Note: the PDK is modified. The flow below ran on IHP SG13G2 with a modified .lib file, in which the cells' delays, pin capacitances and power were randomly rescaled. The results are therefore not those of the original IHP SG13G2. The other PDK files (.lef, .gds, wire RC) are unchanged.

--- config.mk ---
export PLATFORM = ihp-sg13g2
export DESIGN_NAME = ifetch_buffer
export DESIGN_NICKNAME = d
export VERILOG_FILES = /design/src/rtl/simprisc_rtl_pkg.sv /design/src/rtl/simprisc_sync_fifo.sv /design/src/rtl/ifetch_buffer.sv
export SDC_FILE = /design/constraint.sdc
export NUM_CORES = 1
export LEC_CHECK = 0
export BUFFER_PORTS_ARGS = -buffer_cell sg13g2_buf_1
export CORE_UTILIZATION = 52
export DETAILED_ROUTE_END_ITERATION = 8
export GPL_TIMING_DRIVEN = 0
export LIB_FILES = /design/modified/sg13g2_stdcell_typ_1p20V_25C.lib
export PLACE_DENSITY = 0.72
export SETUP_SLACK_MARGIN = 0.15
export SLEW_MARGIN = 20
export SYNTH_ARGS = -nofsm -noshare
export SYNTH_HDL_FRONTEND = slang
export SYNTH_HIERARCHICAL = 1
export SYNTH_SLANG_ARGS = --single-unit
--- constraint.sdc ---
create_clock -name clk -period 2 [get_ports clk]
set_input_delay 0.4 -clock clk [delete_from_list [all_inputs] [get_ports clk]]
set_output_delay 0.4 -clock clk [all_outputs]
set_load 0.05 [all_outputs]
--- src/rtl/simprisc_rtl_pkg.sv ---
`default_nettype none
// ============================================================================
// Module  : simprisc_rtl_pkg
// Brief   : Shared constants and helpers for the simprisc front-end RTL.
// Revision: 1.0 - initial release
// ============================================================================
package simprisc_rtl_pkg;

    localparam int          XLEN_DEFAULT = 32;
    localparam int          ILEN         = 32;
    localparam logic [1:0]  OPC_LOW_32   = 2'b11;
    localparam int          PC_STEP      = 4;

    // Low opcode bits 2'b11 mark a full 32-bit encoding; anything else is compressed.
    function automatic logic is_32bit_encoding(input logic [1:0] low_bits);
        return low_bits == OPC_LOW_32;
    endfunction

endpackage
`default_nettype wire

--- src/rtl/simprisc_sync_fifo.sv ---
`default_nettype none
// ============================================================================
// Module  : simprisc_sync_fifo
// Brief   : Single-clock first-word-fall-through FIFO with synchronous clear.
// Revision: 1.0 - initial release
// ============================================================================
module simprisc_sync_fifo #(
    parameter int WIDTH = 64,
    parameter int DEPTH = 8
) (
    input  logic                     clk,
    input  logic                     rst_n,
    input  logic                     clear,
    input  logic                     wr_en,
    input  logic [WIDTH-1:0]         wr_data,
    input  logic                     rd_en,
    output logic [WIDTH-1:0]         rd_data,
    output logic                     full,
    output logic                     empty,
    output logic [$clog2(DEPTH):0]   count
);

    localparam int               c_aw      = $clog2(DEPTH);
    localparam int               c_cw      = c_aw + 1;
    localparam logic [c_cw-1:0]  c_depth   = c_cw'(DEPTH);
    localparam logic [c_cw-1:0]  c_cnt_one = c_cw'(1);
    localparam logic [c_aw-1:0]  c_ptr_one = c_aw'(1);

    logic [WIDTH-1:0] r_mem [DEPTH];
    logic [c_aw-1:0]  r_wr_ptr;
    logic [c_aw-1:0]  r_rd_ptr;
    logic [c_cw-1:0]  r_count;
    logic             w_push;
    logic             w_pop;

    assign full    = (r_count == c_depth);
    assign empty   = (r_count == '0);
    assign count   = r_count;
    assign rd_data = r_mem[r_rd_ptr];

    // Clear dominates: neither a push nor a pop lands on a clearing edge.
    assign w_push = wr_en && !full  && !clear;
    assign w_pop  = rd_en && !empty && !clear;

    always_ff @(posedge clk or negedge rst_n) begin
        if (!rst_n) begin
            r_wr_ptr <= '0;
            r_rd_ptr <= '0;
            r_count  <= '0;
        end else if (clear) begin
            r_wr_ptr <= '0;
            r_rd_ptr <= '0;
            r_count  <= '0;
        end else begin
            if (w_push) r_wr_ptr <= r_wr_ptr + c_ptr_one;
            if (w_pop)  r_rd_ptr <= r_rd_ptr + c_ptr_one;
            case ({w_push, w_pop})
                2'b10:   r_count <= r_count + c_cnt_one;
                2'b01:   r_count <= r_count - c_cnt_one;
                default: r_count <= r_count;
            endcase
        end
    end

    always_ff @(posedge clk) begin
        if (w_push) r_mem[r_wr_ptr] <= wr_data;
    end

endmodule
`default_nettype wire

--- src/rtl/ifetch_buffer.sv ---
`default_nettype none
// ============================================================================
// Module  : ifetch_buffer
// Brief   : Instruction fetch buffer: legality filter, PC tagging, FWFT queue.
// Revision: 1.0 - initial release
// ============================================================================
module ifetch_buffer
    import simprisc_rtl_pkg::*;
#(
    parameter int              DEPTH    = 8,
    parameter int              XLEN     = XLEN_DEFAULT,
    parameter logic [XLEN-1:0] RESET_PC = '0
) (
    input  logic                     clk,
    input  logic                     rst_n,
    input  logic                     in_valid,
    output logic                     in_ready,
    input  logic [XLEN-1:0]          in_instr,
    output logic                     out_valid,
    input  logic                     out_ready,
    output logic [XLEN-1:0]          out_instr,
    output logic [XLEN-1:0]          out_pc,
    input  logic                     flush,
    input  logic [XLEN-1:0]          flush_pc,
    output logic [$clog2(DEPTH):0]   count,
    output logic                     illegal_err
);

    localparam logic [XLEN-1:0] c_pc_step = XLEN'(PC_STEP);

    logic [XLEN-1:0]   r_next_pc;
    logic              r_illegal_err;
    logic              w_full;
    logic              w_empty;
    logic              w_push;
    logic              w_legal;
    logic              w_store;
    logic              w_pop;
    logic [2*XLEN-1:0] w_rd_data;

    assign in_ready    = !w_full && !flush;
    assign out_valid   = !w_empty && !flush;
    assign w_push      = in_valid && in_ready;
    assign w_pop       = out_valid && out_ready;
    assign w_legal     = is_32bit_encoding(in_instr[1:0]);
    assign w_store     = w_push && w_legal;
    assign out_instr   = w_rd_data[XLEN-1:0];
    assign out_pc      = w_rd_data[2*XLEN-1:XLEN];
    assign illegal_err = r_illegal_err;

    // A push is impossible during flush, so dropped words there never raise the error.
    always_ff @(posedge clk or negedge rst_n) begin
        if (!rst_n) begin
            r_next_pc     <= RESET_PC;
            r_illegal_err <= 1'b0;
        end else begin
            r_illegal_err <= w_push && !w_legal;
            if (flush) begin
                r_next_pc <= {flush_pc[XLEN-1:2], 2'b00};
            end else if (w_store) begin
                r_next_pc <= r_next_pc + c_pc_step;
            end
        end
    end

    simprisc_sync_fifo #(
        .WIDTH (2*XLEN),
        .DEPTH (DEPTH)
    ) u_fifo (
        .clk     (clk),
        .rst_n   (rst_n),
        .clear   (flush),
        .wr_en   (w_store),
        .wr_data ({r_next_pc, in_instr}),
        .rd_en   (w_pop),
        .rd_data (w_rd_data),
        .full    (w_full),
        .empty   (w_empty),
        .count   (count)
    );

endmodule
`default_nettype wire

--- ihp-sg13g2_excerpts/config.mk ---
# From ihp-sg13g2/config.mk (excerpt)
# The design's config.mk overrides what is set with ?=.
export DONT_USE_CELLS += \
sg13g2_lgcp_1 \
sg13g2_sighold \
sg13g2_slgcp_1 \
sg13g2_dfrbp_2
export MIN_ROUTING_LAYER    ?= Metal2
export MAX_ROUTING_LAYER    ?= Metal5
--- ihp-sg13g2_excerpts/tech.lef ---
# From ihp-sg13g2/lef/sg13g2_tech.lef (excerpt)
LAYER Metal2
  TYPE ROUTING ;
  DIRECTION VERTICAL ;
  PITCH 0.48 ;
  WIDTH 0.20 ;
END Metal2
LAYER Metal3
  TYPE ROUTING ;
  DIRECTION HORIZONTAL ;
  PITCH 0.42 ;
  WIDTH 0.20 ;
END Metal3
LAYER Metal4
  TYPE ROUTING ;
  DIRECTION VERTICAL ;
  PITCH 0.48 ;
  WIDTH 0.20 ;
END Metal4
LAYER Metal5
  TYPE ROUTING ;
  DIRECTION HORIZONTAL ;
  PITCH 0.42 ;
  WIDTH 0.20 ;
END Metal5
# From ihp-sg13g2/lef/sg13g2_stdcell.lef (excerpt)
SITE CoreSite
  CLASS CORE ;
  SIZE 0.48 BY 3.78 ;
END CoreSite
--- ihp-sg13g2_excerpts/setRC.tcl ---
# From ihp-sg13g2/setRC.tcl (excerpt)
# kohm/um and pF/um, for estimates until the routed wires are extracted.
set_layer_rc -layer Metal2 -resistance 2.53519E-03 -capacitance 1.69121E-04
set_layer_rc -layer Metal3 -resistance 1.54329E-03 -capacitance 1.82832E-04
set_layer_rc -layer Metal4 -resistance 6.31424E-04 -capacitance 1.66454E-04
set_layer_rc -layer Metal5 -resistance 6.84051E-04 -capacitance 8.57431E-05
set_wire_rc -signal -resistance 2.07259E-03 -capacitance 1.73072E-04
set_wire_rc -clock -resistance 2.48603E-03 -capacitance 1.44812E-04
--- ihp-sg13g2_excerpts/modified/cells.lib ---
/* modified .lib: these are not the original PDK's values */
/* Excerpt of the modified library that the flow read. Cells: for some kinds of gate, the type with
   the most total area after synthesis of the first run. It also covers part of the worst setup path
   after synthesis of the first run. Delay tables are given for some arcs of that path, cut to the
   rows and columns near its slews and loads. Of an arc's conditions, only those that set its delay
   on the path are kept. Further tables are examples, with their first few index points only.
   Everything else is left out. */
/* /design/modified/sg13g2_stdcell_typ_1p20V_25C.lib (modified) */
library (sg13g2_stdcell_typ_1p20V_25C) {
  delay_model : table_lookup;
  capacitive_load_unit (1,pf);
  leakage_power_unit : "1pW";
  time_unit : "1ns";
  voltage_unit : "1V";
  nom_voltage : 1.2;
  power_lut_template (POWER_7x7ds1) {
    variable_1 : input_transition_time;
    variable_2 : total_output_net_capacitance;
  }
  lu_table_template (TIMING_DELAY_7x7ds1) {
    variable_1 : input_net_transition;
    variable_2 : total_output_net_capacitance;
  }
  power_lut_template (passive_POWER_7x1ds1) {
    variable_1 : input_transition_time;
  }
  cell (sg13g2_a21o_1) {
    area : 12.7008;
    pin (X) {
      direction : "output";
      function : "((A1*A2)+B1)";
      timing () {
        related_pin : "B1";
        timing_sense : positive_unate;
        timing_type : combinational;
        when : "(A1 * !A2)";
        cell_fall (TIMING_DELAY_7x7ds1) {
          index_1 ("0.0186, 0.0966");
          index_2 ("0.001, 0.0234");
          values ( \
            "0.091943, 0.157848", \
            "0.125001, 0.191286" \
          );
        }
      }
    }
    pin (A1) {
      direction : "input";
      capacitance : 0.00331545;
      rise_capacitance : 0.00330618;
      fall_capacitance : 0.00332473;
    }
    pin (A2) {
      direction : "input";
      capacitance : 0.00342495;
      rise_capacitance : 0.0034787;
      fall_capacitance : 0.0033712;
    }
    pin (B1) {
      direction : "input";
      capacitance : 0.00321059;
      rise_capacitance : 0.00328907;
      fall_capacitance : 0.00313212;
    }
  }
  cell (sg13g2_a21oi_2) {
    area : 14.5152;
    cell_leakage_power : 100.736;
    pin (Y) {
      direction : "output";
      function : "!((A1*A2)+B1)";
    }
    pin (A1) {
      direction : "input";
      capacitance : 0.00709191;
      rise_capacitance : 0.00702489;
      fall_capacitance : 0.00715891;
    }
    pin (A2) {
      direction : "input";
      capacitance : 0.00741794;
      rise_capacitance : 0.00752906;
      fall_capacitance : 0.00730682;
    }
    pin (B1) {
      direction : "input";
      capacitance : 0.00688093;
      rise_capacitance : 0.00705361;
      fall_capacitance : 0.00670824;
    }
  }
  cell (sg13g2_and3_1) {
    area : 12.7008;
    pin (X) {
      direction : "output";
      function : "(A*B*C)";
      timing () {
        related_pin : "B";
        timing_sense : positive_unate;
        timing_type : combinational;
        cell_rise (TIMING_DELAY_7x7ds1) {
          index_1 ("0.174, 0.3294");
          index_2 ("0.001, 0.0234, 0.039, 0.0648");
          values ( \
            "0.115943, 0.175111, 0.208734, 0.263452", \
            "0.141761, 0.203294, 0.236841, 0.291642" \
          );
        }
      }
    }
    pin (A) {
      direction : "input";
      capacitance : 0.00324572;
      rise_capacitance : 0.00323661;
      fall_capacitance : 0.00325482;
    }
    pin (B) {
      direction : "input";
      capacitance : 0.00321844;
      rise_capacitance : 0.00327236;
      fall_capacitance : 0.00316453;
    }
    pin (C) {
      direction : "input";
      capacitance : 0.00322877;
      rise_capacitance : 0.00329806;
      fall_capacitance : 0.00315949;
    }
  }
  cell (sg13g2_and4_1) {
    area : 14.5152;
    cell_leakage_power : 127.604;
    pin (X) {
      direction : "output";
      function : "(A*B*C*D)";
    }
    pin (A) {
      direction : "input";
      capacitance : 0.00303331;
      rise_capacitance : 0.00301619;
      fall_capacitance : 0.00305042;
    }
    pin (B) {
      direction : "input";
      capacitance : 0.00319461;
      rise_capacitance : 0.00323873;
      fall_capacitance : 0.00315048;
    }
    pin (C) {
      direction : "input";
      capacitance : 0.00318872;
      rise_capacitance : 0.00324476;
      fall_capacitance : 0.00313268;
    }
    pin (D) {
      direction : "input";
      capacitance : 0.00319891;
      rise_capacitance : 0.00326703;
      fall_capacitance : 0.00313078;
    }
  }
  cell (sg13g2_buf_2) {
    area : 9.072;
    pin (X) {
      direction : "output";
      function : "A";
      timing () {
        related_pin : "A";
        timing_sense : positive_unate;
        timing_type : combinational;
        cell_fall (TIMING_DELAY_7x7ds1) {
          index_1 ("0.0186, 0.0966");
          index_2 ("0.001, 0.0468");
          values ( \
            "0.040902, 0.0821206", \
            "0.0652102, 0.1073" \
          );
        }
      }
    }
    pin (A) {
      direction : "input";
      capacitance : 0.00377173;
      rise_capacitance : 0.00383472;
      fall_capacitance : 0.00370875;
    }
  }
  cell (sg13g2_buf_8) {
    area : 23.5872;
    cell_leakage_power : 533.371;
    pin (X) {
      direction : "output";
      function : "A";
      internal_power () {
        related_pin : "A";
        rise_power (POWER_7x7ds1) {
          index_1 ("0.0186, 0.0966, 0.174");
          index_2 ("0.001, 0.1872");
          values ( \
            "0.0361679, 0.0403044", \
            "0.0354554, 0.0383177", \
            "0.0359006, 0.0377186" \
          );
        }
      }
    }
    pin (A) {
      direction : "input";
      capacitance : 0.0123347;
      rise_capacitance : 0.0125407;
      fall_capacitance : 0.0121287;
    }
  }
  cell (sg13g2_dfrbpq_1) {
    area : 48.9888;
    cell_leakage_power : 250.153;
    pin (Q) {
      direction : "output";
      function : "IQ";
      timing () {
        related_pin : "CLK";
        timing_sense : non_unate;
        timing_type : rising_edge;
        cell_rise (TIMING_DELAY_7x7ds1) {
          index_1 ("0.0186, 0.0966, 0.174");
          index_2 ("0.0234, 0.039, 0.0648");
          values ( \
            "0.186107, 0.222492, 0.282863", \
            "0.21815, 0.254633, 0.314703", \
            "0.23961, 0.276084, 0.336144" \
          );
        }
      }
    }
    pin (CLK) {
      direction : "input";
      capacitance : 0.00384986;
      rise_capacitance : 0.0041274;
      fall_capacitance : 0.00352605;
      internal_power () {
        rise_power (passive_POWER_7x1ds1) {
          index_1 ("0.0186, 0.0966");
          values ( \
            "0.00640714, 0.00618309" \
          );
        }
      }
    }
    pin (D) {
      direction : "input";
      capacitance : 0.00197327;
      rise_capacitance : 0.00195925;
      fall_capacitance : 0.00198731;
    }
    pin (RESET_B) {
      direction : "input";
      capacitance : 0.00707046;
      rise_capacitance : 0.00708426;
      fall_capacitance : 0.00705895;
    }
    ff (IQ,IQN) {
      clear : "RESET_B'";
      clocked_on : "CLK";
      next_state : "D";
    }
  }
  cell (sg13g2_inv_1) {
    area : 5.4432;
    cell_leakage_power : 29.6115;
    pin (Y) {
      direction : "output";
      function : "!(A)";
      timing () {
        related_pin : "A";
        timing_sense : negative_unate;
        timing_type : combinational;
        cell_rise (TIMING_DELAY_7x7ds1) {
          index_1 ("0.0186, 0.0966, 0.174");
          index_2 ("0.001, 0.0234, 0.039");
          values ( \
            "0.0197421, 0.081501, 0.123012", \
            "0.0382401, 0.122284, 0.165448", \
            "0.0474809, 0.154589, 0.202788" \
          );
        }
      }
    }
    pin (A) {
      direction : "input";
      capacitance : 0.00375636;
      rise_capacitance : 0.00382415;
      fall_capacitance : 0.00368858;
    }
  }
  cell (sg13g2_mux2_1) {
    area : 18.144;
    cell_leakage_power : 216.778;
    pin (X) {
      direction : "output";
      function : "(!S*A0)+(S*A1)";
      timing () {
        related_pin : "S";
        timing_sense : negative_unate;
        timing_type : combinational;
        when : "(A0 * !A1)";
        cell_fall (TIMING_DELAY_7x7ds1) {
          index_1 ("0.0186, 0.0966, 0.174");
          index_2 ("0.001, 0.0234");
          values ( \
            "0.098411, 0.145326", \
            "0.122114, 0.168978", \
            "0.137219, 0.183999" \
          );
        }
      }
      internal_power () {
        related_pin : "S";
        rise_power (POWER_7x7ds1) {
          index_1 ("0.0186, 0.0966, 0.174");
          index_2 ("0.001, 0.0234, 0.039");
          values ( \
            "0.00717065, 0.00747132, 0.00749305", \
            "0.00709849, 0.00738392, 0.00743005", \
            "0.00707384, 0.00730334, 0.007352" \
          );
        }
      }
    }
    pin (A0) {
      direction : "input";
      capacitance : 0.00308641;
      rise_capacitance : 0.00313354;
      fall_capacitance : 0.00303927;
    }
    pin (A1) {
      direction : "input";
      capacitance : 0.00320192;
      rise_capacitance : 0.00324886;
      fall_capacitance : 0.00315498;
    }
    pin (S) {
      direction : "input";
      capacitance : 0.00560584;
      rise_capacitance : 0.00565721;
      fall_capacitance : 0.00555447;
    }
  }
  cell (sg13g2_nand2_1) {
    area : 7.2576;
    cell_leakage_power : 34.1232;
    pin (Y) {
      direction : "output";
      function : "!(A*B)";
    }
    pin (A) {
      direction : "input";
      capacitance : 0.00279935;
      rise_capacitance : 0.00283981;
      fall_capacitance : 0.00275889;
    }
    pin (B) {
      direction : "input";
      capacitance : 0.00288878;
      rise_capacitance : 0.00300315;
      fall_capacitance : 0.00277439;
    }
  }
  cell (sg13g2_nand2b_2) {
    area : 14.5152;
    pin (Y) {
      direction : "output";
      function : "!(!A_N*B)";
      timing () {
        related_pin : "B";
        timing_sense : negative_unate;
        timing_type : combinational;
        cell_fall (TIMING_DELAY_7x7ds1) {
          index_1 ("0.0966, 0.174, 0.3294");
          index_2 ("0.001, 0.0468");
          values ( \
            "0.0485484, 0.170376", \
            "0.0602434, 0.206255", \
            "0.0761152, 0.262702" \
          );
        }
      }
    }
    pin (A_N) {
      direction : "input";
      capacitance : 0.00213369;
      rise_capacitance : 0.00216513;
      fall_capacitance : 0.00210226;
    }
    pin (B) {
      direction : "input";
      capacitance : 0.00544719;
      rise_capacitance : 0.00553713;
      fall_capacitance : 0.00535725;
    }
  }
  cell (sg13g2_nor2_2) {
    area : 10.8864;
    pin (Y) {
      direction : "output";
      function : "!(A+B)";
      timing () {
        related_pin : "B";
        timing_sense : negative_unate;
        timing_type : combinational;
        cell_rise (TIMING_DELAY_7x7ds1) {
          index_1 ("0.0186, 0.0966");
          index_2 ("0.0648, 0.108");
          values ( \
            "0.158228, 0.2481", \
            "0.183769, 0.273897" \
          );
        }
      }
    }
    pin (A) {
      direction : "input";
      capacitance : 0.00725415;
      rise_capacitance : 0.007197;
      fall_capacitance : 0.0073113;
    }
    pin (B) {
      direction : "input";
      capacitance : 0.0070054;
      rise_capacitance : 0.0071889;
      fall_capacitance : 0.00682189;
    }
  }
  cell (sg13g2_nor4_1) {
    area : 10.8864;
    cell_leakage_power : 85.7951;
    pin (Y) {
      direction : "output";
      function : "!(A+B+C+D)";
    }
    pin (A) {
      direction : "input";
      capacitance : 0.00373344;
      rise_capacitance : 0.0036905;
      fall_capacitance : 0.00377636;
    }
    pin (B) {
      direction : "input";
      capacitance : 0.00375375;
      rise_capacitance : 0.00374234;
      fall_capacitance : 0.00376515;
    }
    pin (C) {
      direction : "input";
      capacitance : 0.00371541;
      rise_capacitance : 0.00373271;
      fall_capacitance : 0.0036981;
    }
    pin (D) {
      direction : "input";
      capacitance : 0.00354074;
      rise_capacitance : 0.00365557;
      fall_capacitance : 0.00342591;
    }
  }
  cell (sg13g2_o21ai_1) {
    area : 9.072;
    cell_leakage_power : 56.988;
    pin (Y) {
      direction : "output";
      function : "!((A1+A2)*B1)";
      timing () {
        related_pin : "A1";
        timing_sense : negative_unate;
        timing_type : combinational;
        cell_rise (TIMING_DELAY_7x7ds1) {
          index_1 ("0.0186, 0.0966, 0.174");
          index_2 ("0.001, 0.0234, 0.039");
          values ( \
            "0.0474575, 0.158775, 0.234999", \
            "0.0676973, 0.181783, 0.258207", \
            "0.0808576, 0.201473, 0.278177" \
          );
        }
      }
    }
    pin (A1) {
      direction : "input";
      capacitance : 0.00465274;
      rise_capacitance : 0.00478057;
      fall_capacitance : 0.00452491;
    }
    pin (A2) {
      direction : "input";
      capacitance : 0.00461003;
      rise_capacitance : 0.00486801;
      fall_capacitance : 0.00435205;
    }
    pin (B1) {
      direction : "input";
      capacitance : 0.00442929;
      rise_capacitance : 0.00455348;
      fall_capacitance : 0.0043051;
    }
  }
  cell (sg13g2_or4_2) {
    area : 16.3296;
    cell_leakage_power : 137.769;
    pin (X) {
      direction : "output";
      function : "(A+B+C+D)";
      timing () {
        related_pin : "A";
        timing_sense : positive_unate;
        timing_type : combinational;
        cell_rise (TIMING_DELAY_7x7ds1) {
          index_1 ("0.0186, 0.0966, 0.174");
          index_2 ("0.001, 0.0468, 0.078");
          values ( \
            "0.0777149, 0.153337, 0.197693", \
            "0.123099, 0.198971, 0.24329", \
            "0.156137, 0.23381, 0.277842" \
          );
        }
      }
    }
    pin (A) {
      direction : "input";
      capacitance : 0.00305582;
      rise_capacitance : 0.00306853;
      fall_capacitance : 0.0030431;
    }
    pin (B) {
      direction : "input";
      capacitance : 0.0029692;
      rise_capacitance : 0.00300742;
      fall_capacitance : 0.00293099;
    }
    pin (C) {
      direction : "input";
      capacitance : 0.00293156;
      rise_capacitance : 0.00298954;
      fall_capacitance : 0.00287359;
    }
    pin (D) {
      direction : "input";
      capacitance : 0.00282989;
      rise_capacitance : 0.002955;
      fall_capacitance : 0.0027048;
    }
  }
  cell (sg13g2_tiehi) {
    area : 7.2576;
    cell_leakage_power : 55.1628;
    pin (L_HI) {
      direction : "output";
      function : "1";
    }
  }
  cell (sg13g2_xnor2_1) {
    area : 14.5152;
    cell_leakage_power : 95.4358;
    pin (Y) {
      direction : "output";
      function : "!(A^B)";
      timing () {
        related_pin : "A";
        timing_sense : non_unate;
        timing_type : combinational;
        cell_rise (TIMING_DELAY_7x7ds1) {
          index_1 ("0.0186, 0.0966, 0.174");
          index_2 ("0.001, 0.0234, 0.039");
          values ( \
            "0.0310058, 0.106257, 0.157518", \
            "0.0467045, 0.124592, 0.176061", \
            "0.0564569, 0.140429, 0.192343" \
          );
        }
      }
    }
    pin (A) {
      direction : "input";
      capacitance : 0.00809538;
      rise_capacitance : 0.00814317;
      fall_capacitance : 0.00804758;
    }
    pin (B) {
      direction : "input";
      capacitance : 0.00732717;
      rise_capacitance : 0.00735784;
      fall_capacitance : 0.00729649;
    }
  }
}
Results with the modified .lib:
* Use of the excerpt's cells after synthesis of the first run *
instances and area
  library cell      number  total area (sq um)
  dfrbpq_1          553     27090.8
  mux2_1            411     7457.2
  buf_8             56      1320.9
  xnor2_1           22      319.3
  nand2_1           42      304.8
  o21ai_1           31      281.2
  buf_2             14      127.0
  nor4_1            11      119.8
  and4_1            7       101.6
  inv_1             11      59.9
  and3_1            3       38.1
  a21oi_2           2       29.0
  a21o_1            2       25.4
  or4_2             1       16.3
  nand2b_2          1       14.5
  nor2_2            1       10.9
  tiehi             1       7.3
  other types (20)  493     9984.6
  all cells         1662    47308.6

* Worst setup path after synthesis of the first run, arc by arc *
Ideal clock, no wire load.

launch
  kind = flip-flop to flip-flop
  launch clock arrival = 0.0000 ns

arc by arc
  library cell  timing arc  transitions   slew at the input (ns)  fanout  output load (pF)  arc delay (ns)  output arrival (ns)
  dfrbpq_1      CLK to Q    rise to rise  0.0000                  2       0.0625            0.2700          0.2700
  buf_8         A to X      rise to rise  0.2184                  8       0.0306            0.0943          0.3642
  nor3_2        A to Y      rise to fall  0.0252                  4       0.0212            0.0386          0.4028
  and2_1        B to X      fall to fall  0.0351                  1       0.0068            0.0637          0.4665
  nor2_2        B to Y      fall to rise  0.0248                  7       0.0682            0.1673          0.6338
  and3_1        B to X      rise to rise  0.2114                  7       0.0294            0.1947          0.8285
  nand2b_2      B to Y      rise to fall  0.1020                  2       0.0098            0.0732          0.9017
  a21o_1        B1 to X     fall to fall  0.0558                  1       0.0037            0.1157          1.0174
  buf_2         A to X      fall to fall  0.0306                  4       0.0137            0.0561          1.0736
  nor4_1        D to Y      fall to rise  0.0231                  1       0.0125            0.1523          1.2258
  buf_8         A to X      rise to rise  0.1931                  10      0.0979            0.1089          1.3347
  buf_8         A to X      rise to rise  0.0446                  10      0.0566            0.0605          1.3952
  mux2_1        S to X      rise to fall  0.0283                  1       0.0020            0.1034          1.4986

at the end point
  data arrival time = 1.4986 ns
  data required time = 1.9000 ns
  slack = 0.4014 ns

Results with the modified .lib:
==> impl_results.md, run 1 <==
* Outcome: complete, but fails checks
* Failing checks: max-fanout violations
* FMAX at 562 MHz
* First-pass GRT wire length at 130 mm
* Ant. Diodes at 0
* CP Capture Type: output port
* # Taps at 0
* Max-fanout violation count at 1
* Post-DRT Antenna Nets at 0
* HPWL after detailed placement at 66.5 mm
* Final setup violation count at 0
* Core area at 0.0899 mm^2
* Setup slack after layout at 0.222 ns
* Root buffer cell: buf_16
* Pwr dens at 394 mW/mm^2
* Via-per-instance ratio at 5.95
* Worst-path clk slew at 0.02 ns
* Worst r2r path cells at 14
* Drt pass-1 iters at 4
* Slew Limit Fails at 0
* Row cnt at 79
* Ratio of cells with drive above 1 in the final layout at 16.2%
* CP max-delay cell: buf_1
* Fillers at 3989
* Final min period at 1.78 ns
* Largest net degree at the start of global routing at 17
* Crit path depth at 6
* Wl on Metal2 at 45.6 mm
* Worst-path maximum fanout at 8
* Synth area leader: dfrbpq_1
* Multi-input gate area at 0.0179 mm^2
* H-tree levels at 4
* Area grow syn2layout at 20.9%
* Chip height at 337 um
* WS Path Type: reg2out
* Hold Buf Count CTS at 0
* Overall power at 22.5 mW
* Final core occ at 63.7%
* Clock Sinks at 553
* Crit-path max cell delay at 0.32 ns
* Wire per inst at 35.2 um
* RSZ-0062 raised after global routing: no
* Hold Path Stages at 1
* Worst Tran Pin Value at 0.381 ns
* Clk_skew at 0.0184 ns
* Metal4 routed WL at 1.41 mm
* Wire length on Metal3 at 40.7 mm
* Cell mode on critical path: buf_1
* Initial antenna violation count at 0
* Final WL at 87.7 mm
* Cell Chain, Critical Path: buf_1 -> buf_1 -> buf_1 -> mux4_1 -> mux2_1 -> buf_1
* Total global-route track usage at 10.1%
* Ranking of synthesized cells by area: dfrbpq_1, mux2_1, mux4_1
* Unique cell type count in the Yosys netlist at 37
* Slew HR at 84.8%
* Final hold violations at 0
* CTS buffer count at 87
* YS warnings at 4
* Nets at 2551
* Fin Setup TNS at 0 ns
* Mean Syn Cell Area at 28.5 um^2
* Pre-CTS setup slack at -0.311 ns
* Worst setup SP type: register
* Vias in the first global route at 16578
* CP required at 1.60 ns
* Yosys top cell area share at 57.3%
* Initial Utilization at 52.6%
* Hold_ws at 0.248 ns
* Max_cap viols at 0
* Starting DRT DRC Count at 631
* RD Place Congestion at 0.498
* # IOs at 140
* Hold crit path type: reg2reg
* Seq/Total Area, Yosys at 57.3%
* Highest-count cells in the layout ignoring fill and taps: dfrbpq_1, tiehi, mux2_1
* Commonest non-fill, non-tap cell in the layout: dfrbpq_1
* Lkg Pwr at 2180 nW
* IO Port Bufs at 107
* Worst vdd ir at 0.00628 V
* CP delay by family, top: buffers and inverters
* Synth Cell Area at 0.0473 mm^2
* Clk buf depth at 3
* Crit share post-route at 88.9%
* DRC Markers at 0
* Chip Width at 337 um
* Die footprint at 0.113 mm^2
* Buffers plus inverters on the worst setup path at 4
* Vias at 14827
* Global route total overflow at 0
* Worst Path Arrival at 1.38 ns
* CTS tree: built
* Clock latency at the later pin of the worst-skew pair at 0.25 ns
* Cell count after synthesis at 1662
* Yosys reg bits at 553
* Register area at 0.0271 mm^2
[per-stage QoR]
stage	std cells	area, um^2
after detailed placement	2391	52600
final	2492	57200
after floorplan	2174	51000
after global placement	2281	51800
after CTS	2490	57200
after global routing	2492	57200
[power breakdown]
part	internal [mW]	switching (mW)	total, mW
Combinational	0.645	1.25	1.90
Sequential	9.06	0.201	9.26
Clock	7.01	4.38	11.4
Total	16.7	5.83	22.5
[cell type report]
class | count | share of cell area (%)
multi-input cells | 916 | 31.2
repair buffers | 219 | 2.96
plain buffers | 180 | 4.06
tie cells | 514 | 6.52
inverters | 11 | 0.105
flip-flops and latches | 553 | 47.4
clock buffers | 99 | 7.79
[per-layer routing]
metal   track usage, %  share of wire, %  vias to the layer above
Metal5               0                 0                        -
Metal4           0.194               1.6                        0
Metal3            17.2                46                      166
Metal2            23.6                52                     6866
Metal1               -                 -                     7795
[what timing repair did]
action,in CTS,in global routing
pin swaps,1,1
endpoints found under the setup margin,348,266
gates resized for setup,51,5
setup buffers,0,2
[synthesized netlist by cell type, drive strengths merged]
cell	number
a21o	2
a21oi	5
a221oi	1
a22oi	1
and2	7
and3	3
and4	7
buf	180
dfrbpq	553
inv	11
mux2	579
mux4	128
nand2	42
nand2b	5
nand3	10
nand4	12
nor2	17
nor2b	5
nor3	12
nor4	12
o21ai	31
or3	1
or4	1
tiehi	1
tielo	1
xnor2	22
xor2	13
[sequential cells by signal, indices dropped and copies added (netlist names)]
signal and flops:
illegal_err 1, u_fifo/r_rd_ptr 3, u_fifo/count 4, r_next_pc 30, u_fifo/r_mem 512, u_fifo/r_wr_ptr 3
[path summary, 6_finish.rpt]
path                                     startpoint                  end  slack [ns]
worst max-delay path             u_fifo/r_rd_ptr[0]        out_instr[24]        0.22
worst min-delay path            u_fifo/r_mem[2][20]  u_fifo/r_mem[2][20]        0.25
worst max register to register      u_fifo/count[1]  u_fifo/r_mem[2][29]        0.26
worst min register to register  u_fifo/r_mem[2][20]  u_fifo/r_mem[2][20]        0.25
max in group asynchronous                     rst_n        r_next_pc[22]        1.13
min in group asynchronous                     rst_n      u_fifo/count[2]        0.47
[cell families after synthesis]
family | share of synthesized area [%]
buffers and inverters | 5.03
and+or+nand+nor | 2.62
muxes | 33.2
AOI/OAI and AO/OA | 0.821
other | 0.0307
DFF | 57.3
xor gates and xnor gates | 1.07
Note: power is estimated with default switching activity, not from simulation.
==> run 2, diff against run 1 <==
PLACE_DENSITY = 0.75   (was 0.72)
clock period = 1.56 ns   (was 2 ns; I/O delays follow)
Results with the modified .lib:
==> run 2 against run 1 <==
  * The flow still finishes with violations (max-fanout violations)
  * Sequential cell count stayed put
  * Total power is 30% higher
  * Via count is 2.8% higher
  * First-iteration DRC count is 27% higher
  * Cell count is 1.8% higher
  * Critical endpoint is now u_fifo/count[3]
  * Largest power group unchanged
==> impl_results.md, run 2 (synthesis results as in run 1) <==
* Slew Limit Fails at 0
* Nets at 2595
* Total global-route track usage at 10.4%
* Global route total overflow at 0
* Initial Utilization at 52.6%
* Post-DRT Antenna Nets at 0
* Placed Area at 0.0527 mm^2
* Row cnt at 79
* Root buffer cell: buf_16
* Worst vdd ir at 0.0200 V
* Hold crit path type: in2reg
* Outcome: complete, but fails checks
* Design area at 0.0599 mm^2
* Worst setup SP type: register
* Clk_skew at 0.0149 ns
* Placed instance count at 2391
* WS Path Type: reg2reg
* Commonest non-fill, non-tap cell in the layout: dfrbpq_1
* Final min period at 1.44 ns
* Worst Tran Pin Value at 0.310 ns
* Max reg flops at 512
* Overall power at 29.3 mW
* Wl on Metal2 at 48.7 mm
* Hold Buf Count CTS at 0
* Initial antenna violation count at 0
* Hold Path Stages at 3
* Worst reg2reg setup slack at 0.12 ns
* CTS buffer count at 87
* FMAX at 696 MHz
* Final hold violations at 0
* Pre-CTS setup slack at -0.569 ns
* CP max-delay cell: or4_2
* # Taps at 0
* Lkg Pwr at 2110 nW
* CP required at 1.68 ns
* R2R Path End: u_fifo/count[3]
* Crit-path max cell delay at 0.24 ns
* Worst setup startpoint: u_fifo/count[0]
* Drt pass-1 iters at 7
* Worst Path Arrival at 1.56 ns
* Final setup violation count at 0
* Max_cap viols at 0
* CTS tree: built
* Vias at 15238
* Chip height at 337 um
* Area grow syn2layout at 26.7%
* Highest-count cells in the layout ignoring fill and taps: dfrbpq_1, tiehi, mux2_1
* Via-per-instance ratio at 6.01
* Clk buf depth at 3
* Pwr dens at 490 mW/mm^2
* CP Capture Type: register
* Worst r2r path cells at 12
* Final WL at 91.5 mm
* Reg with most FFs: u_fifo/r_mem
* Crit share post-route at 92.1%
* Hold_ws at 0.194 ns
* Core area at 0.0899 mm^2
* CP delay by family, top: simple AND/OR/NAND/NOR gates
* Worst-path maximum fanout at 8
* HPWL after detailed placement at 67.1 mm
* Wire per inst at 36.1 um
* Slew HR at 87.6%
* Crit path depth at 12
* Vias in the first global route at 16691
* Max-fanout violation count at 1
* Clock Sinks at 553
* Chip Width at 337 um
* # IOs at 140
* Worst setup endpoint: u_fifo/count[3]
* Buffers plus inverters on the worst setup path at 5
* Cell Chain, Critical Path: buf_8 -> or4_2 -> buf_2 -> inv_2 -> nor2_2 -> and2_1 -> buf_1 -> buf_2 -> nor2b_1 -> nand3_1 -> and2_1 -> nor4_1
* DRC Markers at 0
* Worst-path clk slew at 0.02 ns
* Ant. Diodes at 0
* Metal4 routed WL at 2.28 mm
* Largest net degree at the start of global routing at 17
* Starting DRT DRC Count at 801
* IO Port Bufs at 107
* Wire length on Metal3 at 40.5 mm
* Failing checks: max-fanout violations
* Setup slack after layout at 0.123 ns
* First-pass GRT wire length at 133 mm
* Fin cells at 2536
* RD Place Congestion at 0.505
* Fin Setup TNS at 0 ns
* Final core occ at 66.7%
* Clock latency at the later pin of the worst-skew pair at 0.25 ns
* RSZ-0062 raised after global routing: yes
* H-tree levels at 4
* Die footprint at 0.113 mm^2
* Reg2reg start: u_fifo/count[0]
* Ratio of cells with drive above 1 in the final layout at 22.4%
[run 2: changes by cell type in the layout (fill, tap and decap cells not counted), sizes merged]
cell  previous run  this run
buf            498       542
[run 2: worst min-delay path by stage]
stage	startpoint	endpoint
2_1_floorplan	u_fifo/r_mem[4][10]	u_fifo/r_mem[4][10]
3_3_place_gp	u_fifo/r_mem[4][11]	u_fifo/r_mem[4][11]
3_5_place_dp	u_fifo/r_mem[2][45]	u_fifo/r_mem[2][45]
4_1_cts	flush_pc[22]	r_next_pc[22]
5_1_grt	flush_pc[17]	r_next_pc[17]
6_report	flush_pc[23]	r_next_pc[23]
[run 2: report_power, final]
| part | internal, mW | total, mW | switching (mW) |
|---|---|---|---|
| registers | 11.6 | 11.9 | 0.266 |
| logic | 1.13 | 2.81 | 1.68 |
| clock network | 8.98 | 14.6 | 5.66 |
| total | 21.7 | 29.3 | 7.61 |
[run 2: worst min-delay path, delay by kind of cell]
kind	cells	cell delay, ns
compound gates	1	0.03
buf+inv	1	0.03
simple gates	1	0.04
[run 2: layer usage]
layer   global-route usage, %  vias up  part of all wire (%)
Metal1                      -     7895                     -
Metal2                   25.0     7084                    53
Metal3                   16.9      257                    44
Metal4                  0.351        2                   2.5
Metal5                      0        -                0.0087
[run 2: timing repair]
item                                   CTS  global route
resized for setup                      322           123
pin swaps                                7            11
endpoints found under the hold margin    0             0
setup buffers                           12            34
setup endpoints to repair              554           427
[run 2: layout make-up]
class / count / area [um^2]
plain buffers: 180 / 2690
clock buffers: 99 / 4450
fillers: 3687 / 30000
inverters: 11 / 61.7
multi-input cells: 916 / 17900
flip-flops and latches: 553 / 27100
tie cells: 514 / 3730
repair buffers: 263 / 3980
==> run 3, diff against run 2 <==
RECOVER_POWER = 25   (was unset)
SYNTH_HIERARCHICAL = unset   (was 1)
Results with the modified .lib:
==> run 3 against run 2 <==
  * The run still ends with max-fanout violations unresolved
  * Synthesized cell count shrank 0.18%
  * Via count is 0.56% higher
  * Synthesized area decreased by 3.3%
  * Global-route usage increased by 0.14 points
  * Fmax is 1.0% lower
  * Setup slack got worse by 0.015 ns
==> impl_results.md, run 3 <==
* Via-per-instance ratio at 6.11
* Count leader, synth: mux2_1
* Worst-path clk slew at 0.02 ns
* CTS tree: built
* Yosys reg bits at 537
* Ratio of cells with drive above 1 in the final layout at 13.6%
* Chip height at 332 um
* Post-DRT Antenna Nets at 0
* FMAX at 689 MHz
* Seq/Total Area, Yosys at 57.5%
* GR peak layer: Metal2
* Slew Limit Fails at 0
* Placed Area at 0.0511 mm^2
* Ant. Diodes at 0
* Yosys top cell area share at 57.5%
* Wire per inst at 35.9 um
* Mean Syn Cell Area at 27.6 um^2
* CTS buffer count at 85
* Hold_ws at 0.226 ns
* Die footprint at 0.110 mm^2
* Clk buf depth at 3
* CP Capture Type: register
* Fin cells at 2510
* Largest net degree at the start of global routing at 17
* # Taps at 0
* Highest-count cells in the layout ignoring fill and taps: dfrbpq_1, mux2_1, tiehi
* YS warnings at 1
* Commonest non-fill, non-tap cell in the layout: dfrbpq_1
* Cell count after synthesis at 1659
* RSZ-0062 raised after global routing: yes
* Placed instance count at 2391
* Chip Width at 332 um
* H-tree levels at 4
* Post-synth top cells: mux2_1, dfrbpq_1, mux4_1
* Design area at 0.0570 mm^2
* Reg with most FFs: u_fifo.r_mem
* Row cnt at 78
* Initial antenna violation count at 0
* Root buffer cell: buf_16
* Clk_skew at 0.0112 ns
* Final min period at 1.45 ns
* Initial Utilization at 52.4%
* Synth Cell Area at 0.0457 mm^2
* Drt pass-1 iters at 5
* Worst vdd ir at 0.00952 V
* Max_cap viols at 0
* Final hold violations at 0
* Clock latency at the later pin of the worst-skew pair at 0.24 ns
* Nets at 2567
* Max-fanout violation count at 1
* CP required at 1.70 ns
* Final setup violation count at 0
* HPWL after detailed placement at 67.5 mm
* Global route total overflow at 0
* Metal4 Usage GRT at 0.284%
* Worst Tran Pin Value at 0.411 ns
* RD Place Congestion at 0.488
* WS Path Type: in2reg
* Final WL at 90.1 mm
* Most used flip-flop cell after synthesis: dfrbpq_1
* Total global-route track usage at 10.5%
* Outcome: complete, but fails checks
* Clock Sinks at 537
* Max reg flops at 496
* Grt Metal3 use at 16.9%
* Vias in the first global route at 16863
* DRC Markers at 0
* # IOs at 140
* Worst setup SP type: input port
* IO Port Bufs at 104
* Unique cell type count in the Yosys netlist at 37
* Synth area leader: dfrbpq_1
* Starting DRT DRC Count at 708
* Hold Buf Count CTS at 0
* Pwr dens at 580 mW/mm^2
* Crit share post-route at 93.1%
* Slew HR at 83.6%
* Core area at 0.0873 mm^2
* Lkg Pwr at 2070 nW
* Worst-path maximum fanout at 8
* Metal2 usage at 25.7%
* Worst Path Arrival at 1.59 ns
* Failing checks: max-fanout violations
* Vias at 15324
* First-pass GRT wire length at 134 mm
* Area grow syn2layout at 24.6%
* Hold crit path type: in2reg
* Fillers at 3746
* Ranking of synthesized cells by area: dfrbpq_1, mux2_1, mux4_1
run 3: area by class of cell:
type / count / area, um^2 / area share, %
flip-flops and latches: 537 / 26300 / 46.2
plain buffers: 190 / 2200 / 3.86
clock buffers: 99 / 4450 / 7.81
tie cells: 498 / 3610 / 6.34
inverters: 14 / 76.2 / 0.134
multi-input cells: 916 / 17100 / 30.1
repair buffers: 256 / 3210 / 5.63
run 3: metrics by stage:
stage	TNS (ns)	worst slack, ns	util (%)	power, mW
after floorplan	0	0.297	-	16.0
after global placement	-0.258	-0.0634	57.4	17.3
after detailed placement	-81.55	-0.395	58.5	17.5
after CTS	0	0.141	65.1	32.8
after global routing	0	0.0685	65.3	34.0
final	0	0.108	65.3	33.1
run 3: layer usage:
| metal | share of wire (%) | routed length (um) |
|---|---|---|
| Metal2 | 54 | 48300 |
| Metal5 | 0.033 | 30 |
| Metal3 | 44 | 40000 |
| Metal4 | 1.9 | 1710 |
run 3: report_power, final:
part	internal [mW]	switching (mW)
Combinational	2.76	3.71
Clock	8.99	5.59
Sequential	11.6	0.391
Total	23.4	9.69
run 3: path summary, 6_finish.rpt:
kind                                      from                  end  slack (ns)  cells after the start
max in group asynchronous                rst_n   u_fifo.r_rd_ptr[1]        0.69                      4
min in group asynchronous                rst_n        r_next_pc[14]        0.40                      2
max reg2reg                       r_next_pc[6]        r_next_pc[20]        0.13                     12
min reg2reg                u_fifo.r_mem[1][39]  u_fifo.r_mem[1][39]        0.25                      1
max                                in_instr[0]  u_fifo.r_mem[4][48]        0.11                     13
min                               flush_pc[14]        r_next_pc[14]        0.23                      3
run 3: timing repair:
item / in CTS / in global routing
setup buffers: 9 / 11
pin swaps: 3 / 5
setup endpoints to repair: 411 / 426
gates resized for setup: 294 / 69
run 3: cells by family (layout without fill, tap and decap cells):
family	after synthesis	count (layout)	share of synthesized area [%]
AND/OR/NAND/NOR	172	172	3.64
buffers and inverters	204	559	5.04
XOR/XNOR	17	17	0.539
flip-flops	537	537	57.5
AO/OA/AOI/OAI	57	57	1.26
multiplexers	670	670	32.0
other	2	498	0.0317
run 3: critical path, cell delays in order:
cell and delay (ns):
buf_1 0.05, nand3_1 0.14, buf_4 0.08, nor2_2 0.04, buf_4 0.06, buf_1 0.13, nand2_2 0.10, buf_8 0.06
nor4_1 0.11, buf_4 0.13, buf_1 0.10, buf_2 0.13, mux2_1 0.13
